--- src/rtl/vga_pixel_fetch.sv ---
// +----------------------------------------------------------------------------+
// | vga_pixel_fetch: scaled frame-buffer address generation, pixel return     |
// | path and vsync-aligned double-buffer base swapping.  Rev 1.0               |
// +----------------------------------------------------------------------------+
`default_nettype none

module vga_pixel_fetch #(
  parameter int VGA_MAX_H     = 1650 - 1,
  parameter int VGA_MAX_V     = 750 - 1,
  parameter int VGA_WIDTH     = 1280,
  parameter int VGA_HEIGHT    = 720,
  parameter int FB_WIDTH      = 320,
  parameter int SCALE_H_SHIFT = 2,
  parameter int SCALE_V_SHIFT = 2,
  parameter int ADDR_BITS     = 16,
  parameter int BPP           = 8
) (
  input  logic                 clk,
  input  logic                 reset,
  input  logic [31:0]          count_h,
  input  logic [31:0]          count_v,
  input  logic [ADDR_BITS-1:0] fb_base_in,
  input  logic                 swap_req,
  output logic                 swap_ack,
  output logic                 frame_start,
  output logic [ADDR_BITS-1:0] fb_raddr,
  input  logic [BPP-1:0]       fb_rdata,
  output logic [BPP-1:0]       color_out
);

  localparam logic [31:0]          MAX_H   = 32'(VGA_MAX_H);
  localparam logic [31:0]          MAX_V   = 32'(VGA_MAX_V);
  localparam logic [31:0]          WIDTH   = 32'(VGA_WIDTH);
  localparam logic [31:0]          HEIGHT  = 32'(VGA_HEIGHT);
  localparam logic [31:0]          V_MASK  = 32'((1 << SCALE_V_SHIFT) - 1);
  localparam logic [ADDR_BITS-1:0] FB_STEP = ADDR_BITS'(FB_WIDTH);

  logic [ADDR_BITS-1:0] active_base_q,  active_base_d;
  logic [ADDR_BITS-1:0] pending_base_q, pending_base_d;
  logic                 pending_q,      pending_d;
  logic [ADDR_BITS-1:0] line_addr_q,    line_addr_d;
  logic [ADDR_BITS-1:0] fb_raddr_q,     fb_raddr_d;
  logic                 act1_q,         act1_d;
  logic                 act2_q,         act2_d;
  logic                 swap_ack_q,     swap_ack_d;
  logic                 frame_start_q,  frame_start_d;

  logic        line_end;
  logic        frame_end;
  logic        advance;
  logic        active_now;
  logic [31:0] v_next;

  always_comb begin
    line_end   = (count_h == MAX_H) && (count_v < MAX_V);
    frame_end  = (count_h == MAX_H) && (count_v == MAX_V);
    v_next     = count_v + 32'd1;
    advance    = line_end && ((v_next & V_MASK) == 32'd0) && (v_next < HEIGHT);
    active_now = (count_h < WIDTH) && (count_v < HEIGHT);
  end

  always_comb begin
    active_base_d  = active_base_q;
    pending_base_d = pending_base_q;
    pending_d      = pending_q;
    line_addr_d    = line_addr_q;

    if (frame_end) begin
      if (pending_q) begin
        active_base_d = pending_base_q;
        line_addr_d   = pending_base_q;
        pending_d     = 1'b0;
      end else begin
        line_addr_d   = active_base_q;
      end
    end else if (advance) begin
      line_addr_d = line_addr_q + FB_STEP;
    end

    // Evaluated after the frame-end update so a request on that cycle waits a frame.
    if (swap_req) begin
      pending_d      = 1'b1;
      pending_base_d = fb_base_in;
    end

    swap_ack_d    = frame_end && pending_q;
    frame_start_d = frame_end;
    fb_raddr_d    = line_addr_q + ADDR_BITS'(count_h >> SCALE_H_SHIFT);
    act1_d        = active_now;
    act2_d        = act1_q;
  end

  always_ff @(posedge clk) begin
    if (reset) begin
      active_base_q  <= '0;
      pending_base_q <= '0;
      pending_q      <= 1'b0;
      line_addr_q    <= '0;
      fb_raddr_q     <= '0;
      act1_q         <= 1'b0;
      act2_q         <= 1'b0;
      swap_ack_q     <= 1'b0;
      frame_start_q  <= 1'b0;
    end else begin
      active_base_q  <= active_base_d;
      pending_base_q <= pending_base_d;
      pending_q      <= pending_d;
      line_addr_q    <= line_addr_d;
      fb_raddr_q     <= fb_raddr_d;
      act1_q         <= act1_d;
      act2_q         <= act2_d;
      swap_ack_q     <= swap_ack_d;
      frame_start_q  <= frame_start_d;
    end
  end

  // RAM data arrives in step with the second delay stage.
  assign color_out   = act2_q ? fb_rdata : '0;
  assign fb_raddr    = fb_raddr_q;
  assign swap_ack    = swap_ack_q;
  assign frame_start = frame_start_q;

endmodule

`default_nettype wire

--- config.mk ---
export PLATFORM = asap7
export DESIGN_NAME = vga_pixel_fetch
export DESIGN_NICKNAME = d
export VERILOG_FILES = /design/src/rtl/vga_pixel_fetch.sv
export SDC_FILE = /design/constraint.sdc
export NUM_CORES = 1
export LEC_CHECK = 0
export BUFFER_PORTS_ARGS = -buffer_cell BUFx2_ASAP7_75t_R
export CAP_MARGIN = 20
export CORE_MARGIN = 1.5
export CORE_UTILIZATION = 31
export CORNER = BC
export CTS_CLUSTER_SIZE = 20
export DETAILED_ROUTE_END_ITERATION = 10
export GPL_ROUTABILITY_DRIVEN = 0
export SLEW_MARGIN = 40
export SYNTH_ARGS = -nofsm -noshare
export SYNTH_HDL_FRONTEND = slang
export SYNTH_SLANG_ARGS = --single-unit
--- constraint.sdc ---
# times in ps, capacitances in fF
create_clock -name clk -period 220 [get_ports clk]
set_input_delay 11 -clock clk [delete_from_list [all_inputs] [get_ports clk]]
set_output_delay 11 -clock clk [all_outputs]
set_load 5 [all_outputs]
# Yosys cells after proc, flatten, opt, wreduce, memory -nomap -nowiden
# Cells that the tools add are included.
[totals]
register_bits = 69
input_bits = 91
elab_cells = 33
[classes]
eq_ne = 2
order_cmp = 4
n_reduce_logical = 9
mux = 6
add_sub_neg = 3
[ops]
columns = ["operator", "n"]
rows = [
  ["$lt 32x10->1 const B", 3],
  ["$mux 16", 3],
  ["$add 32x1->32 const B", 1],
  ["$eq 32x10->1 const B", 1],
  ["$eq 32x11->1 const B", 1],
  ["$logic_not 32->1", 1],
  ["$lt 32x11->1 const B", 1],
  ["$add 16x16->16", 1],
  ["$add 16x9->16 const B", 1],
  ["$mux 8", 1],
  ["$logic_and 1x1->1", 6],
  ["$reduce_bool 2->1", 2],
  ["$mux 1", 2],
]

# Logic depth before layout (Yosys ltp)
# Gate-level depths: netlist of run 1.
[depth]
ltp_word = 6
depth_mapped = 11
ltp_nobuf = 11

# Worst setup path after synthesis of run 1
# No wires, ideal clock.
[synth_timing]
path_type = "flip-flop to flip-flop"
from = "register line_addr_q[0]"
to = "register fb_raddr_q[14], in the netlist fb_raddr[14]"
slack_ps = -36.6
synth_period_minus_slack_ps = 256.6
required_time_ps = 205.0
path_stages_with_launch = 12
arrival_ps = 241.6
path_cell_list = "DFFHQNx1 > INVx1 > AND2x2 > FAx1 > INVx1 > MAJx2 > AO221x1 > OA211x2 > OA31x2 > AO21x1 > XOR2x2 > AND2x2"
[synth_between]
elab_chain_len = 1
[synth_rtl]
columns = ["element", "line", "text"]
rows = [
  ["start: declaration", "41", "logic [ADDR_BITS-1:0] line_addr_q, line_addr_d;"],
  ["start signal: assignment", "108", "line_addr_q <= line_addr_d;"],
  ["$add 16x16->16", "88", "fb_raddr_d = line_addr_q + ADDR_BITS'(count_h >> SCALE_H_SHIFT);"],
  ["end signal: assignment", "109", "fb_raddr_q <= fb_raddr_d;"],
  ["end: declaration", "42", "logic [ADDR_BITS-1:0] fb_raddr_q, fb_raddr_d;"],
]
# Every way passes these cells.
# A chain may end at the register's enable or synchronous reset.

# Final worst setup path of run 1
# Ends and elaborated chain as after synthesis.

==> results of run 1 <==
==> tightest hold or removal path, stage by stage <==
cell and delay (ps):
BUFx2_ASAP7_75t_R 11, BUFx3_ASAP7_75t_R 30, NOR2x1_ASAP7_75t_R 12
==> path summary, 6_finish.rpt <==
kind,startpoint,endpoint,slack [ps],cells past startpoint
max reg2reg,line_addr_q[0],fb_raddr[14],-29,11
min,reset,fb_raddr[1],4,3
min reg2reg,act1_q,act2_q,33,1
max,line_addr_q[0],fb_raddr[14],-29,11
==> flip-flops by register name, summed over array words and instances (netlist names) <==
| signal | count |
|---|---|
| fb_raddr | 16 |
| pending_base_q | 16 |
| swap_ack | 1 |
| act2_q | 1 |
| active_base_q | 16 |
| act1_q | 1 |
| frame_start | 1 |
| pending_q | 1 |
| line_addr_q | 16 |
==> per-stage QoR <==
stage / instance area (µm²) / util / setup TNS [ps] / power [mW] / setup WS (ps)
2_1_floorplan: 61.3 / - / -106 / 0.609 / -36.3
3_3_place_gp: 75.5 / 0.391 / -147 / 0.678 / -33.7
3_5_place_dp: 75.5 / 0.391 / -175 / 0.680 / -36.5
4_1_cts: 80.3 / 0.415 / -101 / 1.07 / -31.3
5_1_grt: 80.4 / 0.416 / -128 / 1.09 / -37.5
6_report: 80.4 / 0.416 / -89.2 / 1.06 / -29.3
==> where the power goes <==
part / internal, mW / switching (mW)
Sequential: 0.482 / 0.00897
Combinational: 0.103 / 0.0811
Clock: 0.186 / 0.199
==> logic make-up after synthesis <==
kind of cell | synth area share
buffers and inverters | 0.0807
flip-flops | 0.328
AO/OA/AOI/OAI | 0.193
XOR/XNOR | 0.0921
AND/OR/NAND/NOR | 0.276
adder cells (fa/ha/maj) | 0.0290
==> synthesized netlist by cell type, types with 3 or more instances <==
cell type	n	area share
NOR3x1_ASAP7_75t_R	5	0.013
OA211x2_ASAP7_75t_R	41	0.078
AND2x2_ASAP7_75t_R	46	0.066
BUFx2_ASAP7_75t_R	15	0.018
OR4x1_ASAP7_75t_R	11	0.018
AO22x1_ASAP7_75t_R	3	0.0064
DFFHQNx1_ASAP7_75t_R	69	0.33
NOR2x1_ASAP7_75t_R	19	0.027
OR5x1_ASAP7_75t_R	5	0.0095
MAJx2_ASAP7_75t_R	12	0.026
AO21x1_ASAP7_75t_R	16	0.023
OR2x2_ASAP7_75t_R	14	0.020
OR3x1_ASAP7_75t_R	14	0.020
AOI211x1_ASAP7_75t_R	11	0.031
XOR2x2_ASAP7_75t_R	5	0.013
AND3x1_ASAP7_75t_R	11	0.016
BUFx6f_ASAP7_75t_R	5	0.012
OA21x2_ASAP7_75t_R	16	0.027
INVx1_ASAP7_75t_R	60	0.043
NAND2x1_ASAP7_75t_R	38	0.054
AND4x1_ASAP7_75t_R	9	0.015
XNOR2x2_ASAP7_75t_R	28	0.073
==> final cells by class <==
| type | count | area [µm²] | area share |
|---|---|---|---|
| Multi-Input combinational cell | 324 | 36.2 | 0.451 |
| Sequential cell | 69 | 20.1 | 0.250 |
| Timing Repair Buffer | 211 | 16.4 | 0.204 |
| Tap cell | 102 | 2.97 | 0.0370 |
| Inverter | 61 | 2.70 | 0.0336 |
| Clock buffer | 11 | 1.47 | 0.0183 |
| Clock inverter | 5 | 0.481 | 0.00599 |
==> per-layer routing <==
layer | share of wire | vias up | wire length [µm]
M7 | 0 | - | 0
M6 | 0 | 0 | 0
M5 | 0.072 | 0 | 98
M4 | 0.075 | 82 | 103
M3 | 0.43 | 212 | 589
M2 | 0.42 | 2413 | 577
M1 | - | 2019 | -
==> repair_timing <==
action / CTS / global route
resized for setup: 1 / 1
hold buffers: 37 / 1
endpoints found under the setup margin: 6 / 7
endpoints found under the hold margin: 19 / 1
pin swaps: 5 / 5
setup buffers: 1 / 0
==> impl_metrics.tcl, run 1 <==
set metrics [dict create \
    timing.final.crit_share 1.13 \
    die_x_um 17.1 \
    critical_path.slowest_cell "DFFHQNx1_ASAP7_75t_R" \
    hold-worst-slack_ps 3.79 \
    global_routing_usage_on_m2 0.129 \
    hold_path_class "in2reg" \
    number_of_sinks_driven_by_the_clock_tree 69 \
    mappedNetlistArea_um2 61.3 \
    clk_latency_ps 48 \
    flow.area_growth_from_synthesis_pct 31.2 \
    synth_async_sr_flop_share 0 \
    final.setup_skew_ps 3.21 \
    vias_per_cell 6.04 \
    routed-via-count 4726 \
    global_route.usage.total 0.0581 \
    largest_net_degree_at_the_start_of_global_routing 32 \
    clkTransAtPathRegs_ps 18 \
    top_usage_layer_grt "M2" \
    crit_chain "INVx1 -> AND2x2 -> FAx1 -> INVx1 -> MAJx2 -> AO221x1 -> OA211x2 -> OA31x2 -> AO21x1 -> XOR2x2 -> AND2x2" \
    power.density_cell_area_mw_per_mm2 13200 \
    grt_util_m3 0.107 \
    worst_pin_slew_ps 86.8 \
    cp_data_arrival_time_ps 290 \
    number_of_hold_violations_in_the_final_report 0 \
    postSynthNetCount 569 \
    cts_root_buffer "BUFx4_ASAP7_75t_R" \
    failing_checks "setup timing" \
    synth.ff_latch_count 69 \
    ys_types 39 \
    drc 0 \
    sequential_fraction_of_the_synthesis_area 0.328 \
    critical_path.n_buffers_inverters 2 \
    max_freq_mhz 4010 \
    floorplan.die_area_um2 291 \
    cp-start-kind "flip-flop" \
    ant_nets 0 \
    ctsLongestPathBuffers 2 \
    num_antenna_cells 0 \
    vdd.ir_drop.worst_uv 3580 \
    worstSetupEndpointType "flip-flop" \
    core_region_area_um2 193 \
    timing.max_cap.violations 0 \
    floorplan.rows 51 \
    setup_repair_after_global_routing_missed_its_margin "true" \
    synth.yosys.warnings 1 \
    worst_path_dominant_cell_family "compound AO/OA/AOI/OAI gates" \
    num-fill-cells 971 \
    place.detailed.instances 728 \
    pin_count 117 \
    place.detailed.hpwl_um 1130 \
    final_nets 768 \
    drive_gt1_frac 0.586 \
    floorplan.initialDensity 0.317 \
    critical-path-max-stage-delay_ps 41 \
    cts-htree-levels 3 \
    crit_fanout 3 \
    mostFrequentLayoutCell "BUFx2_ASAP7_75t_R" \
    io_buffers 116 \
    finalSetupViolations 4 \
    drt-total-wl_um 1370 \
    wl_per_cell_um 1.75 \
    maxSlewHeadroom 0.729 \
    first_iter_violations 48 \
    finish.cell_count_without_fillers 783 \
    worst_path_required_time_ps 260 \
    cts_buffers 9 \
    period_needed_ps 249 \
    grt_first_pass_wirelength_um 2180 \
    grt_pass1_vias 4777 \
    grt_overflow 0 \
    ys_dominant_reg_cell "DFFHQNx1_ASAP7_75t_R" \
    cts_tree "built" \
    status "finished, violations left" \
    final_cell_mix "154 x BUFx2_ASAP7_75t_R, 69 x DFFHQNx1_ASAP7_75t_R, 59 x INVx1_ASAP7_75t_R" \
    syn_inst 477 \
    chipHeight_um 17.1 \
    syn_area_per_cell_um2 0.128 \
    detail_route.first_pass.iterations 4 \
    timing.setup.critical_path_class "reg2reg" \
    final_max_slew_viol_count 0 \
    finalWorstSetupSlack_ps -29.3 \
    global_route.usage.m4 0.0259 \
    power.static_leakage_nw 55.4 \
]
No activity file was read; power rests on OpenSTA's default activity.
==> run 2: changes to the inputs <==
--- a/config.mk
+++ b/config.mk
@@ -5,7 +5,7 @@
 export SDC_FILE = /design/constraint.sdc
 export NUM_CORES = 1
 export LEC_CHECK = 0
-export BUFFER_PORTS_ARGS = -buffer_cell BUFx2_ASAP7_75t_R
+export BUFFER_PORTS_ARGS = -buffer_cell BUFx3_ASAP7_75t_R
 export CAP_MARGIN = 20
 export CORE_MARGIN = 1.5
 export CORE_UTILIZATION = 31
==> run 2 against run 1 <==
  * Wire length grew 0.15%
  * First-iteration DRC count rose by 100%
  * Worst hold slack barely moved
  * Global-route usage down 0.077 points
  * Core utilization grew 0.96 points
  * Worst setup slack improved by 0.55 ps
  * The run still ends with setup timing unresolved
==> impl_metrics.tcl, run 2 (synthesis gave the netlist of run 1 again) <==
set metrics [dict create \
    vdd.ir_drop.worst_uv 5340 \
    cp_data_arrival_time_ps 288 \
    crit_chain "INVx1 -> AND2x2 -> FAx1 -> INVx1 -> MAJx2 -> AO221x1 -> OA211x2 -> OA31x2 -> AO21x1 -> XOR2x2 -> AND2x2" \
    m2_length_um 570 \
    number_of_sinks_driven_by_the_clock_tree 69 \
    drive_gt1_frac 0.581 \
    clkTransAtPathRegs_ps 18 \
    core_region_area_um2 193 \
    first_iter_violations 97 \
    die_x_um 17.1 \
    routed-via-count 4754 \
    worst_pin_slew_ps 88.8 \
    drt-total-wl_um 1370 \
    timing.final.crit_share 1.13 \
    worst_path_required_time_ps 260 \
    power.static_leakage_nw 58.3 \
    ctsLongestPathBuffers 2 \
    io_buffers 116 \
    floorplan.rows 51 \
    worst_path_dominant_cell_family "compound AO/OA/AOI/OAI gates" \
    wl_per_cell_um 1.76 \
    worstSetupEndpointType "flip-flop" \
    crit-reg2reg-launch "line_addr_q[0]" \
    hold_path_class "in2reg" \
    max_freq_mhz 4020 \
    finalWorstSetupSlack_ps -28.7 \
    number_of_hold_violations_in_the_final_report 0 \
    grt_first_pass_wirelength_um 2160 \
    final_max_slew_viol_count 0 \
    cts-htree-levels 3 \
    fin_area_um2 82.2 \
    status "finished, violations left" \
    flow.area_growth_from_synthesis_pct 34.2 \
    place.detailed.hpwl_um 1130 \
    grt_overflow 0 \
    crit_path_start "line_addr_q[0]" \
    detail_route.first_pass.iterations 4 \
    pin_count 117 \
    placed_cell_area_um2 76.6 \
    critical_path.slowest_cell "DFFHQNx1_ASAP7_75t_R" \
    cp-start-kind "flip-flop" \
    timing.max_cap.violations 0 \
    detailroute.wirelength.m3_um 606 \
    top_layer "M5" \
    power.density_cell_area_mw_per_mm2 14200 \
    grt_pass1_vias 4629 \
    cts_buffers 9 \
    largest_net_degree_at_the_start_of_global_routing 32 \
    vias_per_cell 6.12 \
    final_nets 763 \
    num_antenna_cells 0 \
    clk_latency_ps 47 \
    cts_root_buffer "BUFx4_ASAP7_75t_R" \
    maxSlewHeadroom 0.723 \
    final.setup_skew_ps 2.47 \
    floorplan.initialDensity 0.317 \
    setup_total_negative_slack_ps -78.2 \
    floorplan.die_area_um2 291 \
    finalSetupViolations 6 \
    final_cell_mix "163 x BUFx3_ASAP7_75t_R, 69 x DFFHQNx1_ASAP7_75t_R, 59 x INVx1_ASAP7_75t_R" \
    failing_checks "setup timing" \
    route.m4.wl_um 107 \
    ant_nets 0 \
    drc 0 \
    period_needed_ps 249 \
    timing.setup.critical_path_class "reg2reg" \
    crit_fanout 3 \
    setup_repair_after_global_routing_missed_its_margin "true" \
    chipHeight_um 17.1 \
    critical_path.n_buffers_inverters 2 \
    cts_tree "built" \
    worstHoldStart "count_h[3]" \
    global_route.usage.total 0.0573 \
    mostFrequentLayoutCell "BUFx3_ASAP7_75t_R" \
    critical-path-max-stage-delay_ps 41 \
]
run 2: cell types whose count changed in the layout (fill, tap and decap cells not counted):
| cell | previous run | this run |
|---|---|---|
| BUFx2_ASAP7_75t_R | 154 | 39 |
| BUFx3_ASAP7_75t_R | 54 | 163 |
| INVx3_ASAP7_75t_R | 2 | 1 |
| BUFx6f_ASAP7_75t_R | 3 | 4 |
| AO22x1_ASAP7_75t_R | 2 | 3 |
| INVx6_ASAP7_75t_R | 2 | 0 |
| BUFx24_ASAP7_75t_R | 1 | 3 |
| AO22x2_ASAP7_75t_R | 1 | 0 |
run 2: final timing paths:
path / to / slack (ps) / cells past startpoint
worst max-delay path: fb_raddr[14] / -29 / 11
worst min-delay path: fb_raddr[1] / 4 / 4
worst max register to register: fb_raddr[14] / -29 / 11
worst min register to register: act2_q / 33 / 1
run 2: timing repair:
item                                    in CTS  in global routing
gates cloned                                 0                  0
setup buffers                                2                  1
pin swaps                                    7                  3
endpoints found under the setup margin       7                  8
resized for setup                            1                  0
hold endpoints to repair                    23                  0
hold buffers                                39                  0
run 2: per-layer routing:
layer / vias up / track usage
M2: 2446 / 0.132
M1: 2009 / -
M3: 228 / 0.108
M5: 0 / 0.0207
M6: 0 / 0
M4: 71 / 0.0201
M7: - / 0
run 2: area by class of cell:
type | instances | area (µm²)
clock buffers | 13 | 2.35
flip-flops and latches | 69 | 20.1
inverters | 61 | 2.70
multi-input cells | 324 | 36.2
fillers | 940 | 111
repair buffers | 206 | 17.7
clock inverters | 2 | 0.175
well taps | 102 | 2.97
run 2: per-stage QoR:
stage	std cells	total power [mW]	hold WS (ps)	setup slack, ps	util
after floorplan	477	0.609	19.7	-36.3	-
after global placement	720	0.691	28.0	-33.6	0.396
after detailed placement	720	0.693	28.2	-35.7	0.396
after CTS	776	1.18	0.812	-29.5	0.425
after global routing	777	1.20	2.17	-36.8	0.425
final	777	1.17	3.79	-28.7	0.425
run 2: worst reg2reg max path: cells and delay by family, from the launching register on:
kind	cells	stage delay, ps
adders and majority gates	2	40
DFF	1	41
buffers and inverters	2	20
and+or+nand+nor	2	30
AOI/OAI and AO/OA	4	87
xor gates and xnor gates	1	24
run 2: where the power goes:
group / switching (mW) / total [mW] / leakage [nW] / internal (mW)
clock network: 0.186 / 0.481 / 2.27 / 0.295
registers: 0.00970 / 0.493 / 11.2 / 0.483
logic: 0.0804 / 0.197 / 44.9 / 0.116
total: 0.276 / 1.17 / 58.3 / 0.894
